## src/rtl/polar_sched_pkg.sv

```systemverilog
// Shared types for the polar decoder scheduler: FSM state encoding and index-width helper.
// Latency: n/a (types and constant functions only).
// Backpressure: n/a.
package polar_sched_pkg;

    typedef enum logic [1:0] {
        IDLE  = 2'd0,
        ISSUE = 2'd1,
        WAIT  = 2'd2,
        RESP  = 2'd3
    } state_t;

    // Width needed to index n items; never less than one bit.
    function automatic int idx_w(input int n);
        return (n > 1) ? $clog2(n) : 1;
    endfunction

endpackage

```

## src/rtl/polar_rr_arbiter.sv

```systemverilog
// Round-robin pick among NUM_REQ requesters, scanning upward from ptr+1 with wrap.
// Latency: purely combinational, grant valid in the same cycle as req.
// Backpressure: none; the caller decides whether the grant is consumed.
module polar_rr_arbiter
    import polar_sched_pkg::*;
#(
    parameter int NUM_REQ = 2,
    parameter int IDX_W   = idx_w(NUM_REQ)
) (
    input  logic [NUM_REQ-1:0] req,
    input  logic [IDX_W-1:0]   ptr,
    output logic [NUM_REQ-1:0] grant,
    output logic [IDX_W-1:0]   grant_idx,
    output logic               grant_vld
);

    int               cand;
    logic [IDX_W-1:0] cand_idx;

    // First set request after the last-served slot wins; ptr itself is checked last.
    always_comb begin
        grant     = '0;
        grant_idx = '0;
        grant_vld = 1'b0;
        cand      = 0;
        cand_idx  = '0;
        for (int k = 1; k <= NUM_REQ; k++) begin
            cand     = (int'(ptr) + k) % NUM_REQ;
            cand_idx = IDX_W'(cand);
            if (!grant_vld && req[cand_idx]) begin
                grant_vld       = 1'b1;
                grant[cand_idx] = 1'b1;
                grant_idx       = cand_idx;
            end
        end
    end

endmodule

```

## src/rtl/polar_decode_scheduler.sv

```systemverilog
// Shares one polar decoder among NUM_REQ requesters, one block in flight; optional WAIT abort via POLAR_SCHED_TIMEOUT_EN.
// Latency: accept at t, dec_in_valid at t+1, rsp_valid no earlier than t+2+decoder latency.
// Backpressure: rsp_valid holds until rsp_ready of the granted requester; nothing new is accepted meanwhile.
module polar_decode_scheduler
    import polar_sched_pkg::*;
#(
    parameter int N       = 4,
    parameter int BITS    = 8,
    parameter int NUM_REQ = 2,
    parameter int TIMEOUT = 64,
    parameter int CNT_W   = 16
) (
    input  logic                               clk,
    input  logic                               rst,
    input  logic [NUM_REQ-1:0]                 req_valid,
    output logic [NUM_REQ-1:0]                 req_ready,
    input  logic [NUM_REQ-1:0][N-1:0][BITS-1:0] req_y,
    input  logic [NUM_REQ-1:0][N-1:0]          req_frozen,
    output logic [NUM_REQ-1:0]                 rsp_valid,
    input  logic [NUM_REQ-1:0]                 rsp_ready,
    output logic [N-1:0]                       rsp_u,
    output logic                               rsp_error,
    output logic                               dec_in_valid,
    output logic [N-1:0][BITS-1:0]             dec_y,
    output logic [N-1:0]                       dec_frozen,
    input  logic                               dec_out_valid,
    input  logic [N-1:0]                       dec_u,
    output logic [CNT_W-1:0]                   blk_count
);

    localparam int               IDX_W   = idx_w(NUM_REQ);
    // Pointer starts at the last slot so requester 0 is scanned first after reset.
    localparam logic [IDX_W-1:0] PTR_RST = IDX_W'(NUM_REQ - 1);

    // LLRs are two's complement; the scheduler only moves them, so no signed arithmetic here.
    state_t                   state_q, state_d;
    logic [IDX_W-1:0]         ptr_q, ptr_d;
    logic [IDX_W-1:0]         grant_q, grant_d;
    logic [N-1:0][BITS-1:0]   dec_y_q, dec_y_d;
    logic [N-1:0]             dec_frozen_q, dec_frozen_d;
    logic                     dec_in_valid_q, dec_in_valid_d;
    logic [NUM_REQ-1:0]       rsp_valid_q, rsp_valid_d;
    logic [N-1:0]             rsp_u_q, rsp_u_d;
    logic [CNT_W-1:0]         blk_count_q, blk_count_d;

    logic [NUM_REQ-1:0]       arb_grant;
    logic [IDX_W-1:0]         arb_idx;
    logic                     arb_vld;

`ifdef POLAR_SCHED_TIMEOUT_EN
    localparam int               TMO_W    = idx_w(TIMEOUT);
    localparam logic [TMO_W-1:0] TMO_LAST = TMO_W'(TIMEOUT - 1);
    logic [TMO_W-1:0]            wait_cnt_q, wait_cnt_d;
    logic                        rsp_error_q, rsp_error_d;
`endif

    polar_rr_arbiter #(
        .NUM_REQ (NUM_REQ),
        .IDX_W   (IDX_W)
    ) u_arb (
        .req       (req_valid),
        .ptr       (ptr_q),
        .grant     (arb_grant),
        .grant_idx (arb_idx),
        .grant_vld (arb_vld)
    );

    // Next-state logic: accept only in IDLE, so the decoder never sees a second start while busy.
    always_comb begin
        state_d        = state_q;
        ptr_d          = ptr_q;
        grant_d        = grant_q;
        dec_y_d        = dec_y_q;
        dec_frozen_d   = dec_frozen_q;
        dec_in_valid_d = 1'b0;
        rsp_valid_d    = rsp_valid_q;
        rsp_u_d        = rsp_u_q;
        blk_count_d    = blk_count_q;
        req_ready      = '0;
`ifdef POLAR_SCHED_TIMEOUT_EN
        wait_cnt_d     = wait_cnt_q;
        rsp_error_d    = rsp_error_q;
`endif
        case (state_q)
            IDLE: begin
                if (arb_vld && !rst) begin
                    req_ready      = arb_grant;
                    dec_y_d        = req_y[arb_idx];
                    dec_frozen_d   = req_frozen[arb_idx];
                    grant_d        = arb_idx;
                    dec_in_valid_d = 1'b1;
                    state_d        = ISSUE;
                end
            end
            ISSUE: begin
                state_d = WAIT;
`ifdef POLAR_SCHED_TIMEOUT_EN
                wait_cnt_d = '0;
`endif
            end
            WAIT: begin
                if (dec_out_valid) begin
                    rsp_u_d              = dec_u;
                    rsp_valid_d          = '0;
                    rsp_valid_d[grant_q] = 1'b1;
                    state_d              = RESP;
`ifdef POLAR_SCHED_TIMEOUT_EN
                    rsp_error_d          = 1'b0;
                end else if (wait_cnt_q == TMO_LAST) begin
                    // Decoder went silent: hand back an all-zero block flagged as aborted.
                    rsp_u_d              = '0;
                    rsp_error_d          = 1'b1;
                    rsp_valid_d          = '0;
                    rsp_valid_d[grant_q] = 1'b1;
                    state_d              = RESP;
                end else begin
                    wait_cnt_d = wait_cnt_q + TMO_W'(1);
`endif
                end
            end
            RESP: begin
                if (rsp_ready[grant_q]) begin
                    ptr_d       = grant_q;
                    blk_count_d = blk_count_q + CNT_W'(1);
                    rsp_valid_d = '0;
                    state_d     = IDLE;
                end
            end
            default: state_d = IDLE;
        endcase
    end

    // State registers; reset abandons any block in flight.
    always_ff @(posedge clk) begin
        if (rst) begin
            state_q        <= IDLE;
            ptr_q          <= PTR_RST;
            grant_q        <= '0;
            dec_y_q        <= '0;
            dec_frozen_q   <= '0;
            dec_in_valid_q <= 1'b0;
            rsp_valid_q    <= '0;
            rsp_u_q        <= '0;
            blk_count_q    <= '0;
`ifdef POLAR_SCHED_TIMEOUT_EN
            wait_cnt_q     <= '0;
            rsp_error_q    <= 1'b0;
`endif
        end else begin
            state_q        <= state_d;
            ptr_q          <= ptr_d;
            grant_q        <= grant_d;
            dec_y_q        <= dec_y_d;
            dec_frozen_q   <= dec_frozen_d;
            dec_in_valid_q <= dec_in_valid_d;
            rsp_valid_q    <= rsp_valid_d;
            rsp_u_q        <= rsp_u_d;
            blk_count_q    <= blk_count_d;
`ifdef POLAR_SCHED_TIMEOUT_EN
            wait_cnt_q     <= wait_cnt_d;
            rsp_error_q    <= rsp_error_d;
`endif
        end
    end

    assign dec_y        = dec_y_q;
    assign dec_frozen   = dec_frozen_q;
    assign dec_in_valid = dec_in_valid_q;
    assign rsp_valid    = rsp_valid_q;
    assign rsp_u        = rsp_u_q;
    assign blk_count    = blk_count_q;
`ifdef POLAR_SCHED_TIMEOUT_EN
    assign rsp_error    = rsp_error_q;
`else
    assign rsp_error    = 1'b0;
`endif

endmodule

```

## config.mk

```make
export PLATFORM = asap7
export DESIGN_NAME = polar_decode_scheduler
export DESIGN_NICKNAME = d
export VERILOG_FILES = /design/src/rtl/polar_sched_pkg.sv /design/src/rtl/polar_rr_arbiter.sv /design/src/rtl/polar_decode_scheduler.sv
export SDC_FILE = /design/constraint.sdc
export NUM_CORES = 1
export LEC_CHECK = 0
export BUFFER_PORTS_ARGS = -buffer_cell BUFx4_ASAP7_75t_R
export CAP_MARGIN = 20
export CORE_MARGIN = 1.2
export CORE_UTILIZATION = 45
export CORNER = BC
export CTS_BUF_LIST = BUFx16f_ASAP7_75t_R
export DETAILED_ROUTE_END_ITERATION = 10
export PLACE_DENSITY = 0.83
export SETUP_SLACK_MARGIN = 5.0
export SLEW_MARGIN = 20
export SYNTH_ARGS = -nofsm -noshare
export SYNTH_HDL_FRONTEND = slang
export SYNTH_SLANG_ARGS = --single-unit
export TNS_END_PERCENT = 30
```

## constraint.sdc

```tcl
# times in ps, capacitances in fF
create_clock -name clk -period 245 [get_ports clk]
set_input_delay 49 -clock clk [delete_from_list [all_inputs] [get_ports clk]]
set_output_delay 49 -clock clk [all_outputs]
set_load 1 [all_outputs]
```

==> results of run 1 <==
==> tightest hold or removal path: cells and delay by family <==
kind | cells | cell delay [ps]
AO/OA/AOI/OAI | 2 | 15
buffers and inverters | 1 | 16
==> power breakdown <==
part	internal, mW	total (mW)	switching [mW]
Sequential	0.441	0.462	0.0212
Clock	0.341	0.521	0.180
Combinational	0.139	0.248	0.109
==> cells in the final DEF (no fill, tap or decap), types with 6 or more instances in the layout <==
cell / count
BUFx4: 143
OR4x1: 6
INVx1: 66
BUFx16f: 9
AND2x2: 43
NOR2x1: 6
DFFHQNx1: 63
AND3x1: 12
AOI21x1: 37
OAI21x1: 41
OR3x1: 43
OA211x2: 6
OR2x2: 8
OA21x2: 6
NAND2x1: 7
==> layout make-up <==
class,instances,area (µm²)
clock buffer,9,2.887
timing repair buffer,148,15.15
inverter,67,2.945
tie,1,0.04374
tap,74,2.158
sequential,63,18.37
clock inverter,6,0.3791
multi-input combinational,240,24.80
fill,541,35.76
==> per-layer routing <==
layer,vias to the layer above,share of wire (%)
M1,1564,-
M2,1922,34
M3,257,50
M4,97,8.1
M5,0,8.4
M6,0,0
M7,-,0
==> sequential cells by signal (all words and copies together), names as in the netlist, 2 cells and up <==
signal / flops
dec_frozen: 4
blk_count: 16
rsp_u: 4
rsp_valid: 2
dec_y: 32
state_q: 2
==> kinds of logic after synthesis <==
group,count (synthesis),share of synthesized area [%]
buffers and inverters,91,10.13
other,1,0.09096
XOR/XNOR,4,1.364
AO/OA/AOI/OAI,97,23.68
flip-flops,63,38.20
AND/OR/NAND/NOR,139,26.53
==> synthesized netlist by cell type <==
| master | number |
|---|---|
| BUFx2 | 20 |
| OR5x1 | 4 |
| OR2x2 | 8 |
| NAND3x1 | 1 |
| AOI211x1 | 2 |
| NAND2x1 | 7 |
| AO32x1 | 1 |
| AO21x2 | 1 |
| OR3x1 | 43 |
| XNOR2x2 | 3 |
| OR3x4 | 2 |
| OR4x1 | 6 |
| OR3x2 | 1 |
| OA21x2 | 6 |
| INVx1 | 66 |
| OR2x6 | 1 |
| TIELOx1 | 1 |
| AND5x1 | 1 |
| AO21x1 | 2 |
| OA211x2 | 6 |
| XNOR2x1 | 1 |
| AND3x1 | 12 |
| AO31x2 | 1 |
| AND3x2 | 1 |
| NOR2x1 | 6 |
| DFFHQNx1 | 63 |
| AND2x2 | 43 |
| BUFx3 | 2 |
| INVx2 | 1 |
| OR4x2 | 3 |
| AOI21x1 | 37 |
| BUFx6f | 2 |
| OAI21x1 | 41 |
==> through the flow <==
stage          worst slack [ps]  hold WS [ps]  power [mW]  instance area [µm²]
2_1_floorplan             53.90         41.73      0.6076                48.08
3_3_place_gp              41.04         42.55      0.7168                63.47
3_5_place_dp              38.80         42.86      0.7201                63.47
4_1_cts                   26.13         31.11       1.237                66.73
5_1_grt                   20.81         30.45       1.258                66.73
6_report                  25.15         30.43       1.231                66.73
==> final timing paths <==
kind,start,endpoint,cells past startpoint
min,req_y[1],dec_y[1]$_SDFFE_PP0P_,3
max,state_q[0]$_SDFFE_PP0P_,req_ready[0],3
min reg2reg,dec_y[11]$_SDFFE_PP0P_,dec_y[11]$_SDFFE_PP0P_,2
max reg2reg,state_q[0]$_SDFFE_PP0P_,dec_y[13]$_SDFFE_PP0P_,4
==> impl_metrics.tcl, run 1 <==
set metrics [dict create \
    setup_viol 0 \
    cts_max_path_buffers 2 \
    grt_pass1_wl_um 1767 \
    wl_m3_um 555 \
    grt_max_degree 43 \
    post_cts_resized 0 \
    worstPathRequired_ps 196 \
    cp-end-kind "output port" \
    viasPerCell 6.316 \
    netlist_area_um2 48.09 \
    grt_use_m2_pct 15.84 \
    synth_seq_cells 63 \
    wl_m2_um 376 \
    post-route-period-util_pct 89.73 \
    dp_hpwl_um 872.2 \
    synth_area_leaders "DFFHQNx1 (38%), OAI21x1 (9.9%), AOI21x1 (9.0%), AND2x2 (7.8%), OR3x1 (7.8%)" \
    clk_latency_ps 39 \
    critical-path-max-stage-delay_ps 55 \
    cp.arrival_ps 171 \
    grtUsageTotal_pct 8.335 \
    maxSlewHeadroom_pct 61.74 \
    ys_types 33 \
    cts_buffers 9 \
    path_cells "AND3x1 > AND3x1 > BUFx4" \
    wirelength_um 1117 \
    m3_usage_pct 17.50 \
    yosysTopAreaCell "DFFHQNx1" \
    path_delay_family "simple AND/OR/NAND/NOR gates" \
    rrSetupSlack_ps 41 \
    root_buffer "BUFx16f" \
    io_pins 145 \
    ys_warn_count 1 \
    core_um2 102.5 \
    via_count 3840 \
    die_h_um 12.74 \
    dieArea_um2 162.2 \
    post-route-drc-count 0 \
    ir_drop_uv 8724 \
    power_density_nw_per_um2 18440 \
    syn_inst 395 \
    fin_util_pct 65.11 \
    start_kind "flop" \
    cellLeakagePower_nw 43.86 \
    critical_path.slowest_cell "DFFHQNx1" \
    num_antenna_cells 0 \
    grt_overflow_total 0 \
    wl_per_cell_um 1.837 \
    status "completed" \
    dp_cells 593 \
    synth_nets 478 \
    wl_m4_um 90 \
    path_common_cell "AND3x1" \
    cts_setup_buffers 0 \
    m4_usage_pct 2.771 \
    fin_cells 608 \
    ant_nets 0 \
    die_w_um 12.74 \
    finalCriticalPeriod_ps 219.8 \
    rsz0062_at_grt "false" \
    cts_tree "done" \
    critical_path_class "reg -> out" \
    hold_buffers 0 \
    start_util_pct 46.91 \
    clock_sinks 63 \
    cp.buffers_inverters 1 \
    hp-class "in -> reg" \
    fin_tns_setup_ps 0 \
    h-tree-depth 3 \
    final_nets 613 \
    drv_slew 0 \
    grt_pass1_vias 3888 \
    placementRows 37 \
    path_max_fanout 7 \
    clk_pin_slew_ps 8 \
    drive_gt1_share_pct 44.94 \
    finalClockSkew_ps 6.626 \
    gp_congestion 0.5576 \
    syn_avg_cell_area_um2 0.1217 \
    cap_violations 0 \
    fmax_mhz 4549 \
    numPortBuffers 143 \
    drt_iter0_drc 74 \
    grt_busiest_layer "M3" \
    synth_top_area_share_pct 38.20 \
    ys_seq_area_share_pct 38.20 \
    hold_viol 0 \
    area_delta_synth_final_pct 38.78 \
    worst_pin_slew_ps 122.4 \
    drtPass1Iterations 4 \
]
(Power assumes the default switching activity.)
==> run 2: changes to the inputs <==
--- a/config.mk
+++ b/config.mk
@@ -5,14 +5,17 @@
 export SDC_FILE = /design/constraint.sdc
 export NUM_CORES = 1
 export LEC_CHECK = 0
+export ABC_AREA = 1
 export BUFFER_PORTS_ARGS = -buffer_cell BUFx4_ASAP7_75t_R
 export CAP_MARGIN = 20
+export CELL_PAD_IN_SITES_DETAIL_PLACEMENT = 2
+export CELL_PAD_IN_SITES_GLOBAL_PLACEMENT = 2
 export CORE_MARGIN = 1.2
-export CORE_UTILIZATION = 45
+export CORE_UTILIZATION = 30
 export CORNER = BC
 export CTS_BUF_LIST = BUFx16f_ASAP7_75t_R
 export DETAILED_ROUTE_END_ITERATION = 10
-export PLACE_DENSITY = 0.83
+export PLACE_DENSITY = 0.9
 export SETUP_SLACK_MARGIN = 5.0
 export SLEW_MARGIN = 20
 export SYNTH_ARGS = -nofsm -noshare
==> run 2 against run 1 <==
Net effect:
- via count rose by 7.2%
- critical path type unchanged
- non-clock buffer count rose by 3
- first-iteration DRC count fell by 28%
- worst hold slack got worse by 0.75 ps
- highest routed layer unchanged
- synthesized cell count rose by 11%
- power rose by 16%
- sequential share of layout area fell by 1.8 points
- largest cell class unchanged
- cell count rose by 11%
- clock skew fell by 3.1 ps
==> impl_metrics.tcl, run 2 <==
set metrics [dict create \
    worst_pin_slew_ps 145.5 \
    area_delta_synth_final_pct 38.47 \
    grt_overflow_total 0 \
    core_um2 165.1 \
    power_density_nw_per_um2 19960 \
    cts_max_path_buffers 2 \
    wl_m3_um 677 \
    numPortBuffers 143 \
    path_cells "AND2x2 > NAND2x2 > NOR2x1 > BUFx4" \
    placed_cell_area_um2 67.65 \
    drive_gt1_share_pct 37.01 \
    dp_slack_ps 30.64 \
    ir_drop_uv 5128 \
    fmax_mhz 4498 \
    maxSlewHeadroom_pct 54.55 \
    cts_tree "done" \
    post-route-period-util_pct 90.75 \
    synth_comb_area_leader "compound AO/OA/AOI/OAI gates" \
    ant_nets 0 \
    drv_slew 0 \
    cts_buffers 9 \
    grt_pass1_wl_um 2274 \
    rsz0062_at_grt "false" \
    synth_fa_ha_area_share_pct 0 \
    io_pins 145 \
    placementRows 47 \
    largest_reg_flops 32 \
    wl_m4_um 191 \
    critical_path.slowest_cell "DFFHQNx1" \
    synth-simple-area-share_pct 25.55 \
    async_reset_ff_share_pct 0 \
    dieArea_um2 240.2 \
    grtUsageTotal_pct 7.396 \
    die_h_um 15.50 \
    worstHoldPathCells 3 \
    post_cts_resized 0 \
    critical-path-max-stage-delay_ps 42 \
    synth_seq_cells 63 \
    final_nets 659 \
    syn_avg_cell_area_um2 0.1172 \
    netlist_area_um2 51.47 \
    clk_pin_slew_ps 9 \
    drtPass1Iterations 2 \
    synthXorXnorAreaFrac_pct 0 \
    post-synth-top-count-cell "INVx1" \
    rr_worst_depth 7 \
    worst_slack_ps 22.67 \
    die_w_um 15.50 \
    cellLeakagePower_nw 44.20 \
    finalCriticalPeriod_ps 222.3 \
    min_to "dec_frozen[2]$_SDFFE_PP0P_" \
    setup_viol 0 \
    synthFlopType "DFFHQNx1" \
    r2r-end "blk_count[12]$_SDFFE_PP0P_" \
    start_util_pct 31.16 \
    viasPerCell 6.096 \
    r2r-start "grant_q$_SDFFE_PP0P_" \
    netlist_top_cells_count "INVx1 (72), DFFHQNx1 (63), NAND2x1 (56)" \
    drt_iter0_drc 53 \
    cap_violations 0 \
    fin_tns_setup_ps 0 \
    yosysTopAreaCell "DFFHQNx1" \
    wl_m2_um 493 \
    synth_top_area_share_pct 35.69 \
    status "completed" \
    ys_types 27 \
    dp_cells 659 \
    hold_buffers 0 \
    cp-end-kind "output port" \
    grt_max_degree 51 \
    post-route-drc-count 0 \
    rrSetupSlack_ps 54 \
    syn_inst 439 \
    p_total_mw 1.423 \
    synth_nets 522 \
    gp_congestion 0.5615 \
    finalClockSkew_ps 3.564 \
    wl_per_cell_um 2.116 \
    clk_latency_ps 37 \
    cp.arrival_ps 173 \
    h-tree-depth 3 \
    dp_hpwl_um 1167 \
    hp-start "req_frozen[2]" \
    synth_area_leaders "DFFHQNx1 (36%), NAND2x1 (9.5%), NOR2x1 (8.7%), OAI21x1 (7.0%), OAI22x1 (6.5%)" \
    layout_common_cells "BUFx4 (143), INVx1 (73), DFFHQNx1 (63)" \
    root_buffer "BUFx16f" \
    start_kind "flop" \
    grt_pass1_vias 4461 \
    hp-class "in -> reg" \
    path_max_fanout 16 \
    via_count 4115 \
    ys_seq_area_share_pct 35.69 \
    num_antenna_cells 0 \
    cts_setup_buffers 0 \
    hold_viol 0 \
    synth_compound_area_share_pct 28.02 \
    clock_sinks 63 \
    wirelength_um 1428 \
    critical_path_class "reg -> out" \
    final_common_cell "BUFx4" \
    final_cell_area_um2 71.27 \
    fin_cells 675 \
    worstPathRequired_ps 196 \
    ys_warn_count 1 \
]
==> run 2: cell count changes in the layout (fill, tap and decap cells not counted), sizes merged, moves of 10 or more <==
cell / previous run / this run
AND2: 43 / 20
AO21: 3 / 34
AOI21: 37 / 18
NAND2: 7 / 58
NOR2: 6 / 52
OA21: 6 / 17
OAI21: 41 / 31
OAI22: 0 / 23
OR3: 46 / 2
==> run 2: worst max-delay path by stage <==
stage,start,to,slack [ps],cells after the start
6_report,state_q[0]$_SDFFE_PP0P_,req_ready[0],23,4
3_3_place_gp,rst,dec_y[28]$_SDFFE_PP0P_,35,8
3_5_place_dp,rst,dec_y[18]$_SDFFE_PP0P_,31,8
5_1_grt,state_q[0]$_SDFFE_PP0P_,req_ready[0],17,4
4_1_cts,state_q[0]$_SDFFE_PP0P_,req_ready[0],22,4
2_1_floorplan,req_valid[1],req_ready[1],54,5
==> run 2: through the flow <==
stage | util (%) | hold slack [ps]
2_1_floorplan | - | 41.51
3_3_place_gp | 40.96 | 44.54
3_5_place_dp | 40.96 | 44.00
4_1_cts | 43.15 | 28.05
5_1_grt | 43.15 | 28.13
6_report | 43.15 | 29.68
==> run 2: cells by family (layout without fill, tap and decap cells) <==
family | Yosys count | in the layout
AO/OA/AOI/OAI | 128 | 128
buffers and inverters | 101 | 243
flip-flops | 63 | 63
other | 1 | 1
AND/OR/NAND/NOR | 146 | 146
==> run 2: per-layer routing <==
layer / global-route usage (%) / part of all wire, %
M3: 14.61 / 47
M6: 0 / 0
M4: 5.465 / 13
M7: 0 / 0
M5: 2.742 / 4.6
M2: 13.42 / 35
==> run 2: area by class of cell <==
cell class | count | area [µm²]
tie | 1 | 0.04374
tap | 94 | 2.741
clock buffer | 10 | 3.208
multi-input combinational | 274 | 27.57
fill | 1046 | 93.88
clock inverter | 6 | 0.4082
timing repair buffer | 151 | 15.53
sequential | 63 | 18.37
inverter | 76 | 3.397
==> run 2: power breakdown <==
group	leakage, nW	internal (mW)	switching, mW	total, mW
clock network	3.52	0.380	0.195	0.575
logic	30.5	0.198	0.168	0.367
registers	10.1	0.466	0.0159	0.481
total	44.2	1.04	0.380	1.42
==> run 2: critical path: cells and delay by family (launching register included) <==
kind	cells	cell delay, ps
simple gates	3	68
flops	1	42
buf+inv	1	23
==> run 3: changes to the inputs <==
--- a/config.mk
+++ b/config.mk
@@ -16,6 +16,7 @@
 export CTS_BUF_LIST = BUFx16f_ASAP7_75t_R
 export DETAILED_ROUTE_END_ITERATION = 10
 export PLACE_DENSITY = 0.9
+export RECOVER_POWER = 25
 export SETUP_SLACK_MARGIN = 5.0
 export SLEW_MARGIN = 20
 export SYNTH_ARGS = -nofsm -noshare
==> constraint.sdc (replaced) <==
# times in ps, capacitances in fF
create_clock -name clk -period 260 [get_ports clk]
set_input_delay 52 -clock clk [delete_from_list [all_inputs] [get_ports clk]]
set_output_delay 52 -clock clk [all_outputs]
set_load 1 [all_outputs]
==> run 3 against run 2 <==
Net effect:
- combinational power shrank 6.0%
- register-to-register slack better by 11 ps
- worst setup slack improved by 0.40 ps
- largest cell class unchanged
==> impl_metrics.tcl, run 3 (same netlist as run 2, synthesis figures left out) <==
set metrics [dict create \
    status "completed" \
    path_cells "BUFx2 > INVx2 > OA21x2 > NAND2x2 > NOR2x1 > BUFx4" \
    p_switching_mw 0.3520 \
    h-tree-depth 3 \
    viasPerCell 6.132 \
    grtUsageTotal_pct 7.602 \
    dieArea_um2 240.2 \
    cts_setup_buffers 0 \
    fin_tns_setup_ps 0 \
    fin_util_pct 43.03 \
    post_cts_resized 0 \
    die_w_um 15.50 \
    worstPathRequired_ps 208 \
    numPortBuffers 143 \
    start_kind "input pin" \
    critical_path_class "in -> out" \
    path_delay_family "buffers and inverters" \
    top_layer_used "M5" \
    area_delta_synth_final_pct 38.07 \
    wl_m2_um 551 \
    multiInputGateArea_um2 27.57 \
    cp.buffers_inverters 3 \
    cts_max_path_buffers 2 \
    clk_latency_ps 37 \
    ir_drop_uv 5059 \
    seqCellArea_um2 18.37 \
    drive_gt1_share_pct 36.55 \
    hold_viol 0 \
    rsz0062_at_grt "false" \
    worst_pin_slew_ps 131.6 \
    via_count 4133 \
    path_max_fanout 16 \
    path_depth 6 \
    drt_iter0_drc 61 \
    grt_max_degree 52 \
    layout_common_cells "BUFx4 (142), INVx1 (75), DFFHQNx1 (63)" \
    post-route-period-util_pct 91.13 \
    finalClockSkew_ps 3.159 \
    start_util_pct 31.16 \
    power.internal_mw 0.9790 \
    cts_buffers 9 \
    cellLeakagePower_nw 44.00 \
    wl_m4_um 170 \
    setup_viol 0 \
    hold_buffers 0 \
    grt_pass1_vias 4430 \
    cp-end-kind "output port" \
    gp_congestion 0.5606 \
    switching_share_pct 26.44 \
    pwr-share-clk_pct 40.0 \
    pwr-share-comb_pct 25.9 \
    root_buffer "BUFx16f" \
    wl_m3_um 681 \
    seq_power_share_pct 34.1 \
    die_h_um 15.50 \
    dp_hpwl_um 1183 \
    clock_sinks 63 \
    rr_worst_depth 7 \
    ant_nets 0 \
    grt_overflow_total 0 \
    final_common_cell "BUFx4" \
    io_pins 145 \
    drv_slew 0 \
    cap_violations 0 \
    grt_pass1_wl_um 2318 \
    fill_cells 1079 \
    num_antenna_cells 0 \
    finalCriticalPeriod_ps 236.9 \
    hp-class "in -> reg" \
    final_nets 658 \
    largest_reg_flops 32 \
    wirelength_um 1490 \
    critical_path.slowest_cell "BUFx2" \
    fmax_mhz 4221 \
    worstHoldPathCells 3 \
    drtPass1Iterations 4 \
    clk_pin_slew_ps 8 \
    maxSlewHeadroom_pct 58.87 \
    critical-path-max-stage-delay_ps 31 \
    cts_tree "done" \
    cp.arrival_ps 185 \
    placementRows 47 \
    post-route-drc-count 0 \
    wl_per_cell_um 2.211 \
    power_density_nw_per_um2 18730 \
    core_um2 165.1 \
]
run 3: cell types whose count changed in the layout (fill, tap and decap cells not counted):
| cell | change |
|---|---|
| BUFx2 | +1 |
| BUFx3 | -1 |
| INVx3 | -1 |
| INVx1 | +2 |
| BUFx4 | -1 |
| INVx5 | -1 |
run 3: power by group through the flow:
stage | registers (mW) | clock network (mW) | logic, mW
after floorplan | 0.460 | 0 | 0.206
after global placement | 0.461 | 0 | 0.340
after detailed placement | 0.462 | 0 | 0.346
after CTS | 0.454 | 0.536 | 0.348
after global routing | 0.455 | 0.551 | 0.361
final | 0.454 | 0.532 | 0.345
run 3: cell type report:
class,instances,share of cell area [%]
clock inverter,6,0.4514
inverter,76,4.780
tap,94,3.857
multi-input combinational,274,38.80
sequential,63,25.85
clock buffer,10,4.514
timing repair buffer,150,21.69
tie,1,0.06155
run 3: worst register-to-register path, stage delays in order, from the launching register on:
cell	delay, ps
DFFHQNx1	49
INVx2	12
NAND2x1	11
AOI21x1	29
BUFx3	33
AND3x1	29
AOI21x1	10
NOR2x1	9
run 3: layer usage:
| metal | GRT usage, % | vias up |
|---|---|---|
| M1 | - | 1660 |
| M2 | 14.39 | 2157 |
| M3 | 14.65 | 229 |
| M4 | 4.818 | 87 |
| M5 | 3.466 | 0 |
| M6 | 0 | 0 |
| M7 | 0 | - |
run 3: worst paths after layout:
path | startpoint | endpoint | slack, ps
hold / removal | req_frozen[3] | dec_frozen[3]$_SDFFE_PP0P_ | 34
setup / recovery | rst | req_ready[0] | 23
setup reg to reg | grant_q$_SDFFE_PP0P_ | blk_count[10]$_SDFFE_PP0P_ | 64
hold reg to reg | blk_count[7]$_SDFFE_PP0P_ | blk_count[7]$_SDFFE_PP0P_ | 45
run 3: per-stage QoR:
step / cell area [µm²] / cells / power [mW] / setup slack (ps) / hold WS [ps]
after detailed placement: 67.56 / 658 / 0.8077 / 24.49 / 45.06
after global placement: 67.56 / 658 / 0.8019 / 28.36 / 44.39
final: 71.06 / 674 / 1.331 / 23.07 / 33.65
after floorplan: 51.47 / 439 / 0.6663 / 62.97 / 41.51
after CTS: 71.09 / 674 / 1.339 / 30.88 / 31.59
after global routing: 71.06 / 674 / 1.367 / 16.76 / 32.97
